[src/rtl/wb_arbiter_if.sv]
// Bus bundle for wb_arbiter: two producer valid/ready channels, the register
// file write port, and the optional forwarding lookups (WB_BYPASS_EN).
interface wb_arbiter_if;
  // Handshake: a transfer happens on a rising edge where valid && ready.
  // ready depends only on FIFO occupancy (never on valid); producers hold
  // valid/rd/data stable until the transfer.
  logic        i_alu_valid;
  logic        o_alu_ready;
  logic [4:0]  i_alu_rd;
  logic [31:0] i_alu_data;
  logic        i_lsu_valid;
  logic        o_lsu_ready;
  logic [4:0]  i_lsu_rd;
  logic [31:0] i_lsu_data;
  logic [4:0]  o_reg_waddr;
  logic [31:0] o_reg_wdata;
  logic        o_reg_wena;
  logic        o_busy;
`ifdef WB_BYPASS_EN
  logic [4:0]  i_fwd1_raddr;
  logic [4:0]  i_fwd2_raddr;
  logic        o_fwd1_hit;
  logic        o_fwd2_hit;
  logic [31:0] o_fwd1_data;
  logic [31:0] o_fwd2_data;
`endif

  modport master (
`ifdef WB_BYPASS_EN
    output i_fwd1_raddr, i_fwd2_raddr,
    input  o_fwd1_hit, o_fwd2_hit, o_fwd1_data, o_fwd2_data,
`endif
    output i_alu_valid, i_alu_rd, i_alu_data,
    output i_lsu_valid, i_lsu_rd, i_lsu_data,
    input  o_alu_ready, o_lsu_ready,
    input  o_reg_waddr, o_reg_wdata, o_reg_wena, o_busy
  );

  modport slave (
`ifdef WB_BYPASS_EN
    input  i_fwd1_raddr, i_fwd2_raddr,
    output o_fwd1_hit, o_fwd2_hit, o_fwd1_data, o_fwd2_data,
`endif
    input  i_alu_valid, i_alu_rd, i_alu_data,
    input  i_lsu_valid, i_lsu_rd, i_lsu_data,
    output o_alu_ready, o_lsu_ready,
    output o_reg_waddr, o_reg_wdata, o_reg_wena, o_busy
  );
endinterface

[src/rtl/wb_arbiter.sv]
// Write-back arbiter: per-producer FIFOs (ALU, LSU), LSU-priority arbitration
// with ALU starvation guard, registered regfile write. WB_BYPASS_EN adds forwarding.
module wb_arbiter #(
  parameter int FIFO_DEPTH = 2,
  parameter int STARVE_MAX = 3
) (
  input  logic         i_clk,
  input  logic         i_rst,
  wb_arbiter_if.slave  bus
);

  localparam int AW = $clog2(FIFO_DEPTH);
  localparam int PW = AW + 1;
  localparam int SW = (STARVE_MAX < 1) ? 1 : $clog2(STARVE_MAX + 1);
  localparam logic [SW-1:0] STARVE_LIM = SW'(STARVE_MAX);

  typedef logic [36:0] entry_t;  // {rd, data}

  // Index 0 is the ALU channel, index 1 is the LSU channel.
  entry_t        mem [2][FIFO_DEPTH];
  logic [PW-1:0] wr_ptr [2];
  logic [PW-1:0] rd_ptr [2];
  logic          full   [2];
  logic          empty  [2];
  logic          push   [2];
  logic          pop    [2];
  logic          in_valid [2];
  entry_t        in_entry [2];
  entry_t        head   [2];

  logic [SW-1:0] starve_cnt;
  logic          alu_win;
  logic [4:0]    reg_waddr;
  logic [31:0]   reg_wdata;
  logic          reg_wena;

  assign in_valid[0] = bus.i_alu_valid;
  assign in_valid[1] = bus.i_lsu_valid;
  assign in_entry[0] = {bus.i_alu_rd, bus.i_alu_data};
  assign in_entry[1] = {bus.i_lsu_rd, bus.i_lsu_data};

  // Wrap bit distinguishes full from empty when the index bits match.
  always_comb begin
    for (int i = 0; i < 2; i++) begin
      empty[i] = (wr_ptr[i] == rd_ptr[i]);
      full[i]  = (wr_ptr[i][AW] != rd_ptr[i][AW]) &&
                 (wr_ptr[i][AW-1:0] == rd_ptr[i][AW-1:0]);
      // rd==0 still handshakes but is never stored.
      push[i]  = in_valid[i] && !full[i] && (in_entry[i][36:32] != 5'd0);
      head[i]  = mem[i][rd_ptr[i][AW-1:0]];
    end
  end

  assign alu_win = !empty[0] && (empty[1] || (starve_cnt == STARVE_LIM));
  assign pop[0]  = alu_win;
  assign pop[1]  = !empty[1] && !alu_win;

  always_ff @(posedge i_clk) begin
    for (int i = 0; i < 2; i++) begin
      if (push[i]) mem[i][wr_ptr[i][AW-1:0]] <= in_entry[i];
    end
  end

  always_ff @(posedge i_clk or posedge i_rst) begin
    if (i_rst) begin
      for (int i = 0; i < 2; i++) begin
        wr_ptr[i] <= '0;
        rd_ptr[i] <= '0;
      end
      starve_cnt <= '0;
      reg_wena   <= 1'b0;
      reg_waddr  <= '0;
      reg_wdata  <= '0;
    end else begin
      for (int i = 0; i < 2; i++) begin
        if (push[i]) wr_ptr[i] <= wr_ptr[i] + PW'(1);
        if (pop[i])  rd_ptr[i] <= rd_ptr[i] + PW'(1);
      end
      // ALU non-empty and not granted means it lost to the LSU this cycle.
      if (empty[0] || pop[0])
        starve_cnt <= '0;
      else if (starve_cnt != STARVE_LIM)
        starve_cnt <= starve_cnt + SW'(1);
      reg_wena <= pop[0] || pop[1];
      if (pop[0]) begin
        reg_waddr <= head[0][36:32];
        reg_wdata <= head[0][31:0];
      end else if (pop[1]) begin
        reg_waddr <= head[1][36:32];
        reg_wdata <= head[1][31:0];
      end
    end
  end

  assign bus.o_alu_ready = !full[0];
  assign bus.o_lsu_ready = !full[1];
  assign bus.o_reg_waddr = reg_waddr;
  assign bus.o_reg_wdata = reg_wdata;
  assign bus.o_reg_wena  = reg_wena;
  assign bus.o_busy      = !empty[0] || !empty[1] || reg_wena;

`ifdef WB_BYPASS_EN
  logic fwd1_hit;
  logic fwd2_hit;
  // Covers the same-cycle write-then-read hazard of the regfile read port.
  assign fwd1_hit = reg_wena && (bus.i_fwd1_raddr == reg_waddr) && (bus.i_fwd1_raddr != 5'd0);
  assign fwd2_hit = reg_wena && (bus.i_fwd2_raddr == reg_waddr) && (bus.i_fwd2_raddr != 5'd0);
  assign bus.o_fwd1_hit  = fwd1_hit;
  assign bus.o_fwd2_hit  = fwd2_hit;
  assign bus.o_fwd1_data = fwd1_hit ? reg_wdata : 32'd0;
  assign bus.o_fwd2_data = fwd2_hit ? reg_wdata : 32'd0;
`endif

endmodule
[src/flat_wrapper.sv]
// flat-port wrapper written by rule: the top's interface ports become plain ports
module wb_arbiter_flat 
#(
  parameter int FIFO_DEPTH = 2,
  parameter int STARVE_MAX = 3
)
  (i_clk, i_rst, bus_i_alu_valid, bus_i_alu_rd, bus_i_alu_data, bus_i_lsu_valid, bus_i_lsu_rd, bus_i_lsu_data, bus_o_alu_ready, bus_o_lsu_ready, bus_o_reg_waddr, bus_o_reg_wdata, bus_o_reg_wena, bus_o_busy);
  wb_arbiter_if bus_i ();
  input  logic i_clk;
  input  logic i_rst;
  input wire logic [$bits(bus_i.i_alu_valid)-1:0] bus_i_alu_valid;
  input wire logic [$bits(bus_i.i_alu_rd)-1:0] bus_i_alu_rd;
  input wire logic [$bits(bus_i.i_alu_data)-1:0] bus_i_alu_data;
  input wire logic [$bits(bus_i.i_lsu_valid)-1:0] bus_i_lsu_valid;
  input wire logic [$bits(bus_i.i_lsu_rd)-1:0] bus_i_lsu_rd;
  input wire logic [$bits(bus_i.i_lsu_data)-1:0] bus_i_lsu_data;
  output wire logic [$bits(bus_i.o_alu_ready)-1:0] bus_o_alu_ready;
  output wire logic [$bits(bus_i.o_lsu_ready)-1:0] bus_o_lsu_ready;
  output wire logic [$bits(bus_i.o_reg_waddr)-1:0] bus_o_reg_waddr;
  output wire logic [$bits(bus_i.o_reg_wdata)-1:0] bus_o_reg_wdata;
  output wire logic [$bits(bus_i.o_reg_wena)-1:0] bus_o_reg_wena;
  output wire logic [$bits(bus_i.o_busy)-1:0] bus_o_busy;
  assign bus_i.i_alu_valid = bus_i_alu_valid;
  assign bus_i.i_alu_rd = bus_i_alu_rd;
  assign bus_i.i_alu_data = bus_i_alu_data;
  assign bus_i.i_lsu_valid = bus_i_lsu_valid;
  assign bus_i.i_lsu_rd = bus_i_lsu_rd;
  assign bus_i.i_lsu_data = bus_i_lsu_data;
  assign bus_o_alu_ready = bus_i.o_alu_ready;
  assign bus_o_lsu_ready = bus_i.o_lsu_ready;
  assign bus_o_reg_waddr = bus_i.o_reg_waddr;
  assign bus_o_reg_wdata = bus_i.o_reg_wdata;
  assign bus_o_reg_wena = bus_i.o_reg_wena;
  assign bus_o_busy = bus_i.o_busy;
  wb_arbiter #(.FIFO_DEPTH(FIFO_DEPTH), .STARVE_MAX(STARVE_MAX)) u_core (.i_clk(i_clk), .i_rst(i_rst), .bus(bus_i));
endmodule
[config.mk]
export PLATFORM = asap7
export DESIGN_NAME = wb_arbiter_flat
export DESIGN_NICKNAME = d
export VERILOG_FILES = /design/src/rtl/wb_arbiter_if.sv /design/src/rtl/wb_arbiter.sv /design/src/flat_wrapper.sv
export SDC_FILE = /design/constraint.sdc
export NUM_CORES = 1
export LEC_CHECK = 0
export BUFFER_PORTS_ARGS = -buffer_cell BUFx2_ASAP7_75t_R
export CORE_AREA = 1 1 22.4 22.6
export CORNER = BC
export DETAILED_ROUTE_END_ITERATION = 6
export DIE_AREA = 0 0 23.4 23.6
export PLACE_DENSITY_LB_ADDON = 0.05
export SLEW_MARGIN = 5
export SYNTH_ARGS = -nofsm -noshare
export SYNTH_HDL_FRONTEND = slang
export SYNTH_SLANG_ARGS = --single-unit
[constraint.sdc]
# times in ps, capacitances in fF
create_clock -name i_clk -period 190 [get_ports i_clk]
set_input_delay 38 -clock i_clk [delete_from_list [all_inputs] [get_ports i_clk]]
set_output_delay 38 -clock i_clk [all_outputs]
set_load 1 [all_outputs]
==> results of run 1 <==
-- what timing repair did --
| action | CTS | global route |
|---|---|---|
| endpoints found under the hold margin | 141 | 31 |
| cloned | 9 | 20 |
| resized for setup | 21 | 84 |
| hold buffers | 111 | 25 |
| pin swaps | 12 | 45 |
| setup endpoints to repair | 27 | 111 |
| setup buffers | 15 | 25 |
-- metal layers --
| layer | routed length [µm] | share of wire [%] | vias to the layer above | track usage, % |
|---|---|---|---|---|
| M6 | 0 | 0 | 0 | 0 |
| M4 | 173 | 4.6 | 90 | 2.72 |
| M5 | 101 | 2.7 | 0 | 2.04 |
| M2 | 1770 | 47 | 5694 | 19.8 |
| M7 | 0 | 0 | - | 0 |
| M3 | 1710 | 46 | 334 | 13.9 |
| M1 | - | - | 3974 | - |
-- logic make-up (layout without fill, tap and decap cells) --
family,count (synthesis),count (layout),synth area share (%)
AO/OA/AOI/OAI,304,304,23.5
XOR/XNOR,14,14,1.71
buffers and inverters,133,458,8.04
flip-flops,196,196,45.4
other,1,48,0.0324
AND/OR/NAND/NOR,314,315,21.3
-- metrics by stage --
step / hold slack (ps) / utilization (%) / area, µm²
after detailed placement: 46.7 / 32.9 / 150
after global placement: 46.3 / 32.9 / 150
after global routing: -0.254 / 39.0 / 178
after CTS: 0.0113 / 36.8 / 167
after floorplan: 41.6 / - / 137
final: 3.37 / 39.0 / 178
-- worst max path at each step --
stage / from / to / cells past startpoint / slack [ps]
floorplan: u_core.wr_ptr[2] / u_core.mem[0][27] / 6 / 5
global placement: u_core.rd_ptr[2] / u_core.bus.o_reg_wdata[31] / 5 / -6
detailed placement: bus_i_lsu_rd[4] / u_core.wr_ptr[1] / 6 / -5
CTS: u_core.rd_ptr[2] / bus_o_busy / 5 / -43
global route: u_core.wr_ptr[2] / bus_o_busy / 5 / -49
finish: u_core.rd_ptr[2] / bus_o_busy / 5 / -38
-- synthesized netlist by cell type (all sizes together) --
cell,count
AND2,43
DFFHQN,148
BUF,89
OR2,3
AOI21,111
OA211,42
OR5,2
NOR2,76
INV,44
OR3,38
AOI211,1
AND4,74
TIEHI,1
XOR2,2
AND3,2
DFFASRHQN,48
OA21,1
AO21,149
XNOR2,12
NAND2,76
-- cell type report --
class | count | area [µm²]
clock buffers | 27 | 6.87
clock inverters | 2 | 0.117
fillers | 2349 | 277
inverters | 44 | 1.94
multi-input cells | 633 | 63.7
flip-flops and latches | 196 | 61.4
well taps | 158 | 4.61
tie cells | 48 | 2.10
repair buffers | 385 | 37.0
-- sequential cells by signal, summed over array words and instances, names as in the netlist --
register and count:
u_core.mem 148, u_core.bus.o_reg_wdata 32, u_core.bus.o_reg_waddr 5, u_core.rd_ptr 4, u_core.wr_ptr 4, u_core.starve_cnt 2
u_core.bus.o_reg_wena 1
-- critical path, stage by stage (launching register included) --
cell and delay [ps]:
DFFASRHQNx1_ASAP7_75t_R 47, XNOR2x1_ASAP7_75t_R 22, NAND2x1_ASAP7_75t_R 11, BUFx6f_ASAP7_75t_R 15
OR3x1_ASAP7_75t_R 20, BUFx3_ASAP7_75t_R 13
==> impl_summary.md, run 1 <==
Setup path
The type of element capturing the critical path is a primary output. STA classifies the critical path startpoint as a flop. In this run the worst path has a maximum fanout of 2.

The type of the setup path with the least slack is reg -> out. In this run the critical register-to-register path is launched from u_core.rd_ptr[1]. The data required time at the worst endpoint is 152 ps. The data arrival at the endpoint of the critical path is 190 ps. The endpoint of the worst-slack reg-to-reg timing path is u_core.bus.o_reg_wdata[15]. Counting cells, the worst reg-to-reg path comes to 7. The worst setup slack for register-to-register paths is -18 ps.

STA
Setup repair after global routing could not meet its margin everywhere. The clock period minus worst slack is 228 ps. The clock skew after layout is 9.71 ps.

The transition time at the pin with the least slew margin is 75.5 ps. The final hold violation count was 0. The number of max-slew violations in the final report was 0. The relative max-transition margin is 76.4%. The share of the cycle needed by the critical path after routing is 120%. The total of endpoints with negative setup slack in the final report is 86.

Adding up every negative setup slack in the final design gives -641 ps. After layout, the worst setup slack is -38.4 ps. Static timing analysis puts the maximum clock frequency at 4380 MHz.

Floorplanning
The core box area is 455 µm². Measured along the y axis, the die boundary spans 23.6 µm. The effective utilization at floorplan is 29.7%. 119 I/O pins were placed.

The chip width is 23.4 µm. The row count is 79. The area enclosed by the die boundary is 552 µm².

Placement
The final estimated routing congestion in global placement is 0.545. The placed instance count is 1265. The HPWL reported at the end of detailed placement is 2.34 mm. The count of port buffers added during placement is 118. OpenSTA, run right after detailed placement, puts the worst setup slack at -5.44 ps.

Status
The run finished, with violations left. The checks that failed: negative setup slack.

Layout
The final layout contains 1403 nets. The area growth from synthesis to layout is 31.5%. Of the cells placed in the final design, the portion with a size suffix greater than 1 is 42.4%. The number of antenna diodes in the final layout is 0. Once layout is complete, the cells apart from fillers number 1493. Leaving out fill and tap cells, the most frequent cells in the layout are BUFx2_ASAP7_75t_R (254), DFFHQNx1_ASAP7_75t_R (148), AOI21x1_ASAP7_75t_R (111). The most common cell after layout, fill and taps aside is BUFx2_ASAP7_75t_R.

Hold path
The worst hold path begins at bus_i_alu_data[14]. Counting instances, the worst hold path has a depth of 3. The tightest min-delay check is of the in -> reg type. The endpoint of the worst hold path is u_core.mem[0][14].

Detailed routing
The wire length per cell after detailed routing is 2.52 µm. After the first detailed-routing iteration, the DRC count stood at 183. Detailed routing inserted a total of 10100 vias.

The antenna violation net count after detailed routing is 0. In the routed layout, each cell is associated on average with a via count of 6.76. The final layout contains routed wiring with a total length of 3.76 mm. For this run, design rule violations remaining after detail routing come to 0. The first-pass detailed-route iteration total is 3.

GRT
The all-layer global routing usage is 7.79%. The total congestion overflow after global routing is 0. The number of global-route vias before repair came to 8891.

The maximum number of pins on one net before global-route repair is 38. The wire length of the first global-routing pass is 5.27 mm.

Synthesis
The average cell area after synthesis is 0.140 µm². DFFHQNx1_ASAP7_75t_R takes more of the synthesized area than any other cell. After synthesis, the cell types taking the most area are DFFHQNx1_ASAP7_75t_R (32%), DFFASRHQNx1_ASAP7_75t_R (13%), AOI21x1_ASAP7_75t_R (9.6%). In this run, synthesis produced a sequential element count of 196. For this run, the register share of the synthesized area comes to 45.4%.

Synthesis instantiated 28 different standard cells from the library. In this run the cell area of the synthesized design comes to 135 µm². The top-area cell type share of the netlist area is 31.9%. The synthesized instance count is 962.

For this run, the number of Yosys warnings is 1.

CTS
The TritonCTS clock tree is done. Clock-pin slew was measured on the worst setup and hold paths at 12 ps. Buffers inserted during clock tree synthesis total 17. The clock net in this run drives a total of 196 sinks. The buffer type at the clock tree root is BUFx8_ASAP7_75t_R.

The number of buffers on the longest clock path is 2. The H-tree was split into 4 levels. The insertion delay of the later-clocked pin in the worst-skew pair is 65 ps.

Flow run
Across the run, the number of max-cap violations was 0.
Power of run 1 is not shown: default switching activity piles up to over one toggle a cycle in this logic, so the estimate is an artifact.
==> run 2: changes to the inputs <==
--- a/config.mk
+++ b/config.mk
@@ -6,6 +6,9 @@
 export NUM_CORES = 1
 export LEC_CHECK = 0
 export BUFFER_PORTS_ARGS = -buffer_cell BUFx2_ASAP7_75t_R
+export CAP_MARGIN = 0
+export CELL_PAD_IN_SITES_DETAIL_PLACEMENT = 1
+export CELL_PAD_IN_SITES_GLOBAL_PLACEMENT = 1
 export CORE_AREA = 1 1 22.4 22.6
 export CORNER = BC
 export DETAILED_ROUTE_END_ITERATION = 6
==> run 2 against run 1 <==
The flow still finishes with violations (negative setup slack); via count increased by 2.7%; core utilization increased by 1.3 points; fmax decreased by 1.5%; critical path depth unchanged; first-iteration DRC count decreased by 13%; die area unchanged; cell count increased by 1.1%; worst hold slack got worse by 0.68 ps; worst setup slack got worse by 3.5 ps; critical endpoint unchanged; clock-buffer cell count increased by 4; highest routed layer unchanged.
==> impl_summary.md, run 2 (synthesis results as in run 1) <==
Layout
The flip-flop count of the largest register, all copies and words added is 148. The final net count is 1416. The top cell types in the final layout, fill and taps aside, are BUFx2_ASAP7_75t_R (242), DFFHQNx1_ASAP7_75t_R (148), AOI21x1_ASAP7_75t_R (111). The layout overhead on the synthesized area is 35.8%. The most common cell after layout, fill and taps aside is BUFx2_ASAP7_75t_R. The number of fillers in the final layout is 2714. 0 antenna diodes ended up in the layout.

The fraction of layout instances using a drive strength above 1 is 45.3%. The final standard cell utilization of the core is 40.3%. The number of standard cells in the layout, taps in and fillers out is 1509.

Setup path
For the worst setup path, the data required time is 152 ps. The startpoint identified for the worst register-to-register timing path is u_core.wr_ptr[3]. The data arrival at the endpoint of the critical path is 194 ps. The type of the setup path with the least slack is reg -> out. The worst stage delay on the critical path is 45 ps.

The endpoint of the worst-slack reg-to-reg timing path is u_core.mem[0][4]. The worst setup slack for register-to-register paths is -23 ps. The type of element capturing the critical path is a primary output. Walking the worst path, the cells encountered are XNOR2x2 > NAND2x1 > BUFx6f > OR3x1 > BUFx3. The logic depth of the worst register-to-register path is 9. The type of element launching the critical path is a flop. The largest fanout on the critical path is 3. The highest-delay cell along the critical path is DFFASRHQNx1_ASAP7_75t_R.

Placement
Once placement completed, the tool counted placed cells totaling 1264. The count of port buffers added during placement is 118. Before CTS, the worst setup slack after placement is -0.890 ps. The final estimated routing congestion in global placement is 0.530. The wire-length estimate of the detail-placed layout is 2.38 mm.

Floorplanning
The core region is 455 µm². The vertical die dimension is 23.6 µm. Measured along the x axis, the die boundary spans 23.4 µm. The count of pins on the block boundary is 119. The area enclosed by the die boundary is 552 µm².

The row count is 79. The effective utilization at floorplan is 29.7%.

Detailed routing
The antenna violation net count after detailed routing is 0. The residual DRC count is 0. The initial DRC count is 159. Summed over all layers, the routed wires come to 3.94 mm. Dividing the detail-routed wire length by the instance count gives 2.61 µm.

Dividing the detail-routed via count by the number of cells gives 6.87. The number of vias after detailed routing is 10400. The first detailed-routing pass took 4 iterations.

STA
The final hold violation count was 0. The share of the cycle needed by the critical path after routing is 122%. For the final database, setup skew stands at 5.96 ps.

The transition time at the pin with the least slew margin is 66.2 ps. The total of endpoints with negative setup slack in the final report is 194. The worst path in the final design needs a cycle of 232 ps, including I/O delays and setup.

The relative max-transition margin is 79.3%. Setup repair after global routing could not meet its margin everywhere. Based on the critical path, the design can be clocked at up to 4310 MHz. The number of max-slew violations in the final report is 0.

The least setup slack across all paths after layout is -41.9 ps. Final hold analysis gives a worst-case slack of 2.69 ps.

Status
The checks that failed: negative setup slack. The run finished, with violations left.

CTS
The number of buffers added by the clock tree synthesis step is 17. The number of buffers on the longest clock path is 2. In this run the clock root is driven by a BUFx8_ASAP7_75t_R.

For this design, the sink count on the clock tree is 196. The insertion delay of the later-clocked pin in the worst-skew pair is 64 ps. The TritonCTS clock tree is done. After clock tree synthesis, the clock-pin slew on the worst setup and hold paths is 14 ps.

The H-tree depth is 4.

GRT
The all-layer global routing usage is 7.90%. The wire length of the first global-routing pass is 5.34 mm. Entering global routing, the biggest net connects 40 pins. The total overflow left after global routing is 0. The number of global-route vias before repair is 9148.

Hold path
In this run the worst hold path is classified as in -> reg. In this run the most critical hold path is launched from bus_i_lsu_data[15]. Along the worst hold path, the cell count comes to 3. The worst hold path terminates at u_core.mem[0][89].

Flow run
Max-cap violations in this run came to 0.
-- run 2: final cells by class --
class	instances	area, µm²	share of cell area [%]
sequential	196	61.4	33.5
tie	48	2.10	1.14
inverter	44	1.94	1.06
timing repair buffer	395	40.6	22.1
tap	158	4.61	2.51
multi-input combinational	636	65.7	35.8
clock buffer	31	7.04	3.84
clock inverter	1	0.0729	0.0398
-- run 2: what timing repair did --
action,4_1_cts,5_1_grt
setup endpoints to repair,26,190
gates resized for setup,28,161
pin swaps,11,57
setup buffers,11,41
hold buffers,115,5
gates cloned,10,38
hold endpoints to repair,145,6
-- run 2: routing by layer --
| metal | part of all wire [%] | GRT usage [%] | wire length (µm) | vias to the layer above |
|---|---|---|---|---|
| M4 | 4.3 | 2.45 | 171 | 91 |
| M7 | 0 | 0 | 0 | - |
| M3 | 47 | 14.3 | 1860 | 337 |
| M5 | 2.8 | 2.41 | 110 | 0 |
| M2 | 46 | 19.8 | 1800 | 5927 |
| M6 | 0 | 0 | 0 | 0 |
| M1 | - | - | - | 4008 |
-- run 2: worst max-delay path by stage --
stage | startpoint | endpoint | depth (start not counted)
2_1_floorplan | u_core.wr_ptr[2] | u_core.mem[0][27] | 6
3_3_place_gp | bus_i_alu_rd[4] | u_core.mem[0][27] | 6
3_5_place_dp | bus_i_alu_rd[4] | u_core.mem[0][69] | 6
4_1_cts | u_core.rd_ptr[2] | bus_o_busy | 6
5_1_grt | u_core.wr_ptr[3] | bus_o_busy | 5
6_report | u_core.wr_ptr[3] | bus_o_busy | 5
-- run 2: worst max-delay path, delay by kind of cell (launching register included) --
kind,cells,cell delay (ps)
buf+inv,2,28
flops,1,45
xor+xnor,1,26
simple gates,2,29
-- run 2: stage by stage --
stage               area (µm²)  TNS, ps
finish                     183    -2904
global route               183    -3612
CTS                        168     -801
detailed placement         150    -6.20
global placement           150   -0.973
floorplan                  137        0
Power of run 2 is left out for the same reason.
==> run 3: changes to the inputs <==
--- a/config.mk
+++ b/config.mk
@@ -5,14 +5,17 @@
 export SDC_FILE = /design/constraint.sdc
 export NUM_CORES = 1
 export LEC_CHECK = 0
+export ABC_AREA = 1
+export ABC_CLOCK_PERIOD_IN_PS = 190
 export BUFFER_PORTS_ARGS = -buffer_cell BUFx2_ASAP7_75t_R
 export CAP_MARGIN = 0
 export CELL_PAD_IN_SITES_DETAIL_PLACEMENT = 1
 export CELL_PAD_IN_SITES_GLOBAL_PLACEMENT = 1
-export CORE_AREA = 1 1 22.4 22.6
+export CORE_AREA = 1 1 24.8 25
 export CORNER = BC
+export CTS_CLUSTER_SIZE = 40
 export DETAILED_ROUTE_END_ITERATION = 6
-export DIE_AREA = 0 0 23.4 23.6
+export DIE_AREA = 0 0 25.8 26
 export PLACE_DENSITY_LB_ADDON = 0.05
 export SLEW_MARGIN = 5
 export SYNTH_ARGS = -nofsm -noshare
==> run 3 against run 2 <==
The run still ends with negative setup slack unresolved; via count grew 9.7%; fmax up 0.92%; global-route usage decreased by 0.29 points; clock skew grew 0.76 ps; sequential share of layout area fell by 6.9 points; synthesized cell count is 36% higher; non-clock buffer count down 26; worst hold slack better by 1.3 ps; register-to-register slack worse by 4 ps; first-iteration DRC count down 11%; critical path type unchanged.
==> impl_summary.md, run 3 <==
Setup path
The type of the setup path with the least slack is reg -> out. The critical path goes through XOR2x2 > NOR2x2 > AND2x4 > NAND2x2 > BUFx3. On the critical path, the stage with the largest delay is an instance of DFFASRHQNx1_ASAP7_75t_R. The largest fanout on the critical path is 2. The type of element launching the critical path is a flop. The worst stage delay on the critical path is 46 ps. The type of element capturing the critical path is a primary output. STA puts the critical path data arrival time at 192 ps. STA puts the critical path data required time at 152 ps.

Layout
The final standard cell utilization of the core is 40.9%. The most common cell after layout, fill and taps aside is NAND2x1_ASAP7_75t_R. For this run, the post-layout net count is 1724. The count of cells in the finished layout, fillers not included, comes to 1835. The area growth from synthesis to layout is 37.6%. The register with the most flip-flops in the layout has 148 of them. In the layout the commonest cells are NAND2x1_ASAP7_75t_R (227), BUFx2_ASAP7_75t_R (196), INVx1_ASAP7_75t_R (194).

The repair_antennas step left the layout with diodes totalling 0. The design area is 231 µm². The fraction of layout instances using a drive strength above 1 is 35.9%.

STA
The transition time at the pin with the least slew margin is 178 ps. The clock skew after layout is 6.72 ps. Setup repair after global routing could not meet its margin everywhere. The clock period minus worst slack is 230 ps. The least setup slack across all paths after layout is -39.7 ps. The final hold violation count was 0.

The peak clock frequency supported by timing is 4350 MHz. The total negative slack is -2858 ps. In this run the tightest slew margin relative to its limit is 44.5%. The worst path uses 121% of the clock period. The number of max-slew violations in the final report is 0. The total of endpoints with negative setup slack in the final report is 193.

GRT
The M4 layer usage reported by global route is 1.88%. The total overflow left after global routing is 0. The maximum number of pins on one net before global-route repair is 64. The number of global-route vias before repair is 11100. The all-layer global routing usage is 7.61%. In the global route stage, M2 resource usage came out at 17.0%.

The most crowded layer after global routing is M2. The first global-routing pass estimated 6.19 mm of wire. The M3 usage is 16.0%.

Synthesis
Ranked by total cell area, the synthesized netlist is headed by DFFHQNx1_ASAP7_75t_R (26%), NAND2x1_ASAP7_75t_R (15%), NAND3x1_ASAP7_75t_R (14%). The flip-flop and latch count after synthesis is 196. In the synthesized netlist the dominant register cell turns out to be DFFHQNx1_ASAP7_75t_R. The synthesized instance count is 1307.

The biggest area consumer among synthesized cells is DFFHQNx1_ASAP7_75t_R. The async set or reset register ratio after synthesis is 24.5%. For this run, the register share of the synthesized area comes to 36.5%. The most repeated cell in the gate-level netlist after synthesis is NAND2x1_ASAP7_75t_R.

For this run, the number of Yosys warnings is 1. After synthesis, the mean cell area works out to 0.128 µm². The synthesized design devotes to its leading area cell type 25.7% of total area. After synthesis, the most frequently instantiated cells are NAND2x1_ASAP7_75t_R (290), INVx1_ASAP7_75t_R (198), NAND3x1_ASAP7_75t_R (150). Synthesis instantiated 21 different standard cells from the library. Summing every instance area after synthesis gives 168 µm².

Placement
Summed over all nets, the half-perimeter wirelength after detailed placement is 2.90 mm. Input and output buffers added on the ports amount to 118. The final estimated routing congestion in global placement is 0.547. In this run the cell area measured after placement is 190 µm². The placed instance count is 1671.

Flow run
Max-cap violations in this run came to 0.

Status
The flow ran to the end, but the final reports show violations. The final reports fail on negative setup slack.

CTS
Buffers inserted during clock tree synthesis total 17. The clock net sink count is 196. The H-tree was split into 4 levels.

The CTS clock-pin slew for the worst setup and hold paths is 11 ps. The clock passes through at most 2 buffers. TritonCTS built the clock tree. The insertion delay of the later-clocked pin in the worst-skew pair is 63 ps. The buffer type at the clock tree root is BUFx8_ASAP7_75t_R.

Floorplanning
The count of pins on the block boundary is 119. After floorplanning, the core was sized to cover 565 µm². The floorplan step set the die width to 25.8 µm. The effective utilization at floorplan is 29.7%. The row count is 88.

The vertical die dimension is 26 µm. The die covers 671 µm².

Detailed routing
The antenna violation net count after detailed routing is 0. Dividing the detail-routed wire length by the instance count gives 2.28 µm. The via-per-instance ratio is 6.19.

The residual DRC count is 0. The number of vias after detailed routing is 11400. The sum of routed wire length over all layers is 4.19 mm. The detailed router finished its first iteration with 142 violations. The pre-antenna-repair detailed-routing pass consisted of 3 iterations.

Hold path
The class of the tightest hold or removal check is in -> async.
## run 3: cells by family after synthesis
family	Yosys count	share of synthesized area (%)
other	1	0.0261
AO/OA/AOI/OAI	234	15.0
XOR/XNOR	15	1.43
AND/OR/NAND/NOR	565	37.3
flip-flops	196	36.5
buffers and inverters	296	9.77
## run 3: final timing paths
check	start	to	slack (ps)	depth (start not counted)
min in group i_clk	bus_i_lsu_data[6]	u_core.mem[0][80]	5	4
max	u_core.wr_ptr[1]	bus_o_busy	-40	5
max in group asynchronous	i_rst	u_core.starve_cnt[1]	118	4
min	i_rst	u_core.bus.o_reg_wdata[30]	4	3
min reg2reg	u_core.mem[0][72]	u_core.mem[0][72]	41	3
max reg2reg	u_core.wr_ptr[2]	u_core.mem[0][22]	-27	10
## run 3: repair_timing
| action | CTS | global route |
|---|---|---|
| hold endpoints to repair | 135 | 0 |
| endpoints found under the setup margin | 86 | 198 |
| pin swaps | 74 | 150 |
| hold buffers | 76 | 0 |
| setup buffers | 29 | 14 |
| cloned | 10 | 11 |
| resized for setup | 150 | 178 |
## run 3: area by class of cell
type	count	area (µm²)
multi-input combinational	814	104
tap	176	5.13
fill	3264	333
inverter	200	9.13
clock inverter	3	0.175
clock buffer	29	6.93
timing repair buffer	369	42.3
sequential	196	61.4
tie	48	2.10
## run 3: stage by stage
stage / hold WS [ps] / setup slack [ps]
floorplan: 40.0 / -3.93
global placement: 40.7 / -9.14
detailed placement: 41.2 / -9.45
CTS: 0.261 / -44.9
global route: 1.19 / -47.5
finish: 3.94 / -39.7
## run 3: routing by layer
metal | wire [µm] | up-vias
M4 | 135 | 93
M7 | 0 | -
M1 | - | 4625
M6 | 0 | 0
M2 | 1830 | 6419
M3 | 2140 | 230
M5 | 95 | 0
## run 3: critical path: cells and delay by family (launching register included)
kind                      cells  cell delay (ps)
and+or+nand+nor               3               36
DFF                           1               46
buffers and inverters         1               16
xor gates and xnor gates      1               31
Power of run 3 is left out for the same reason.
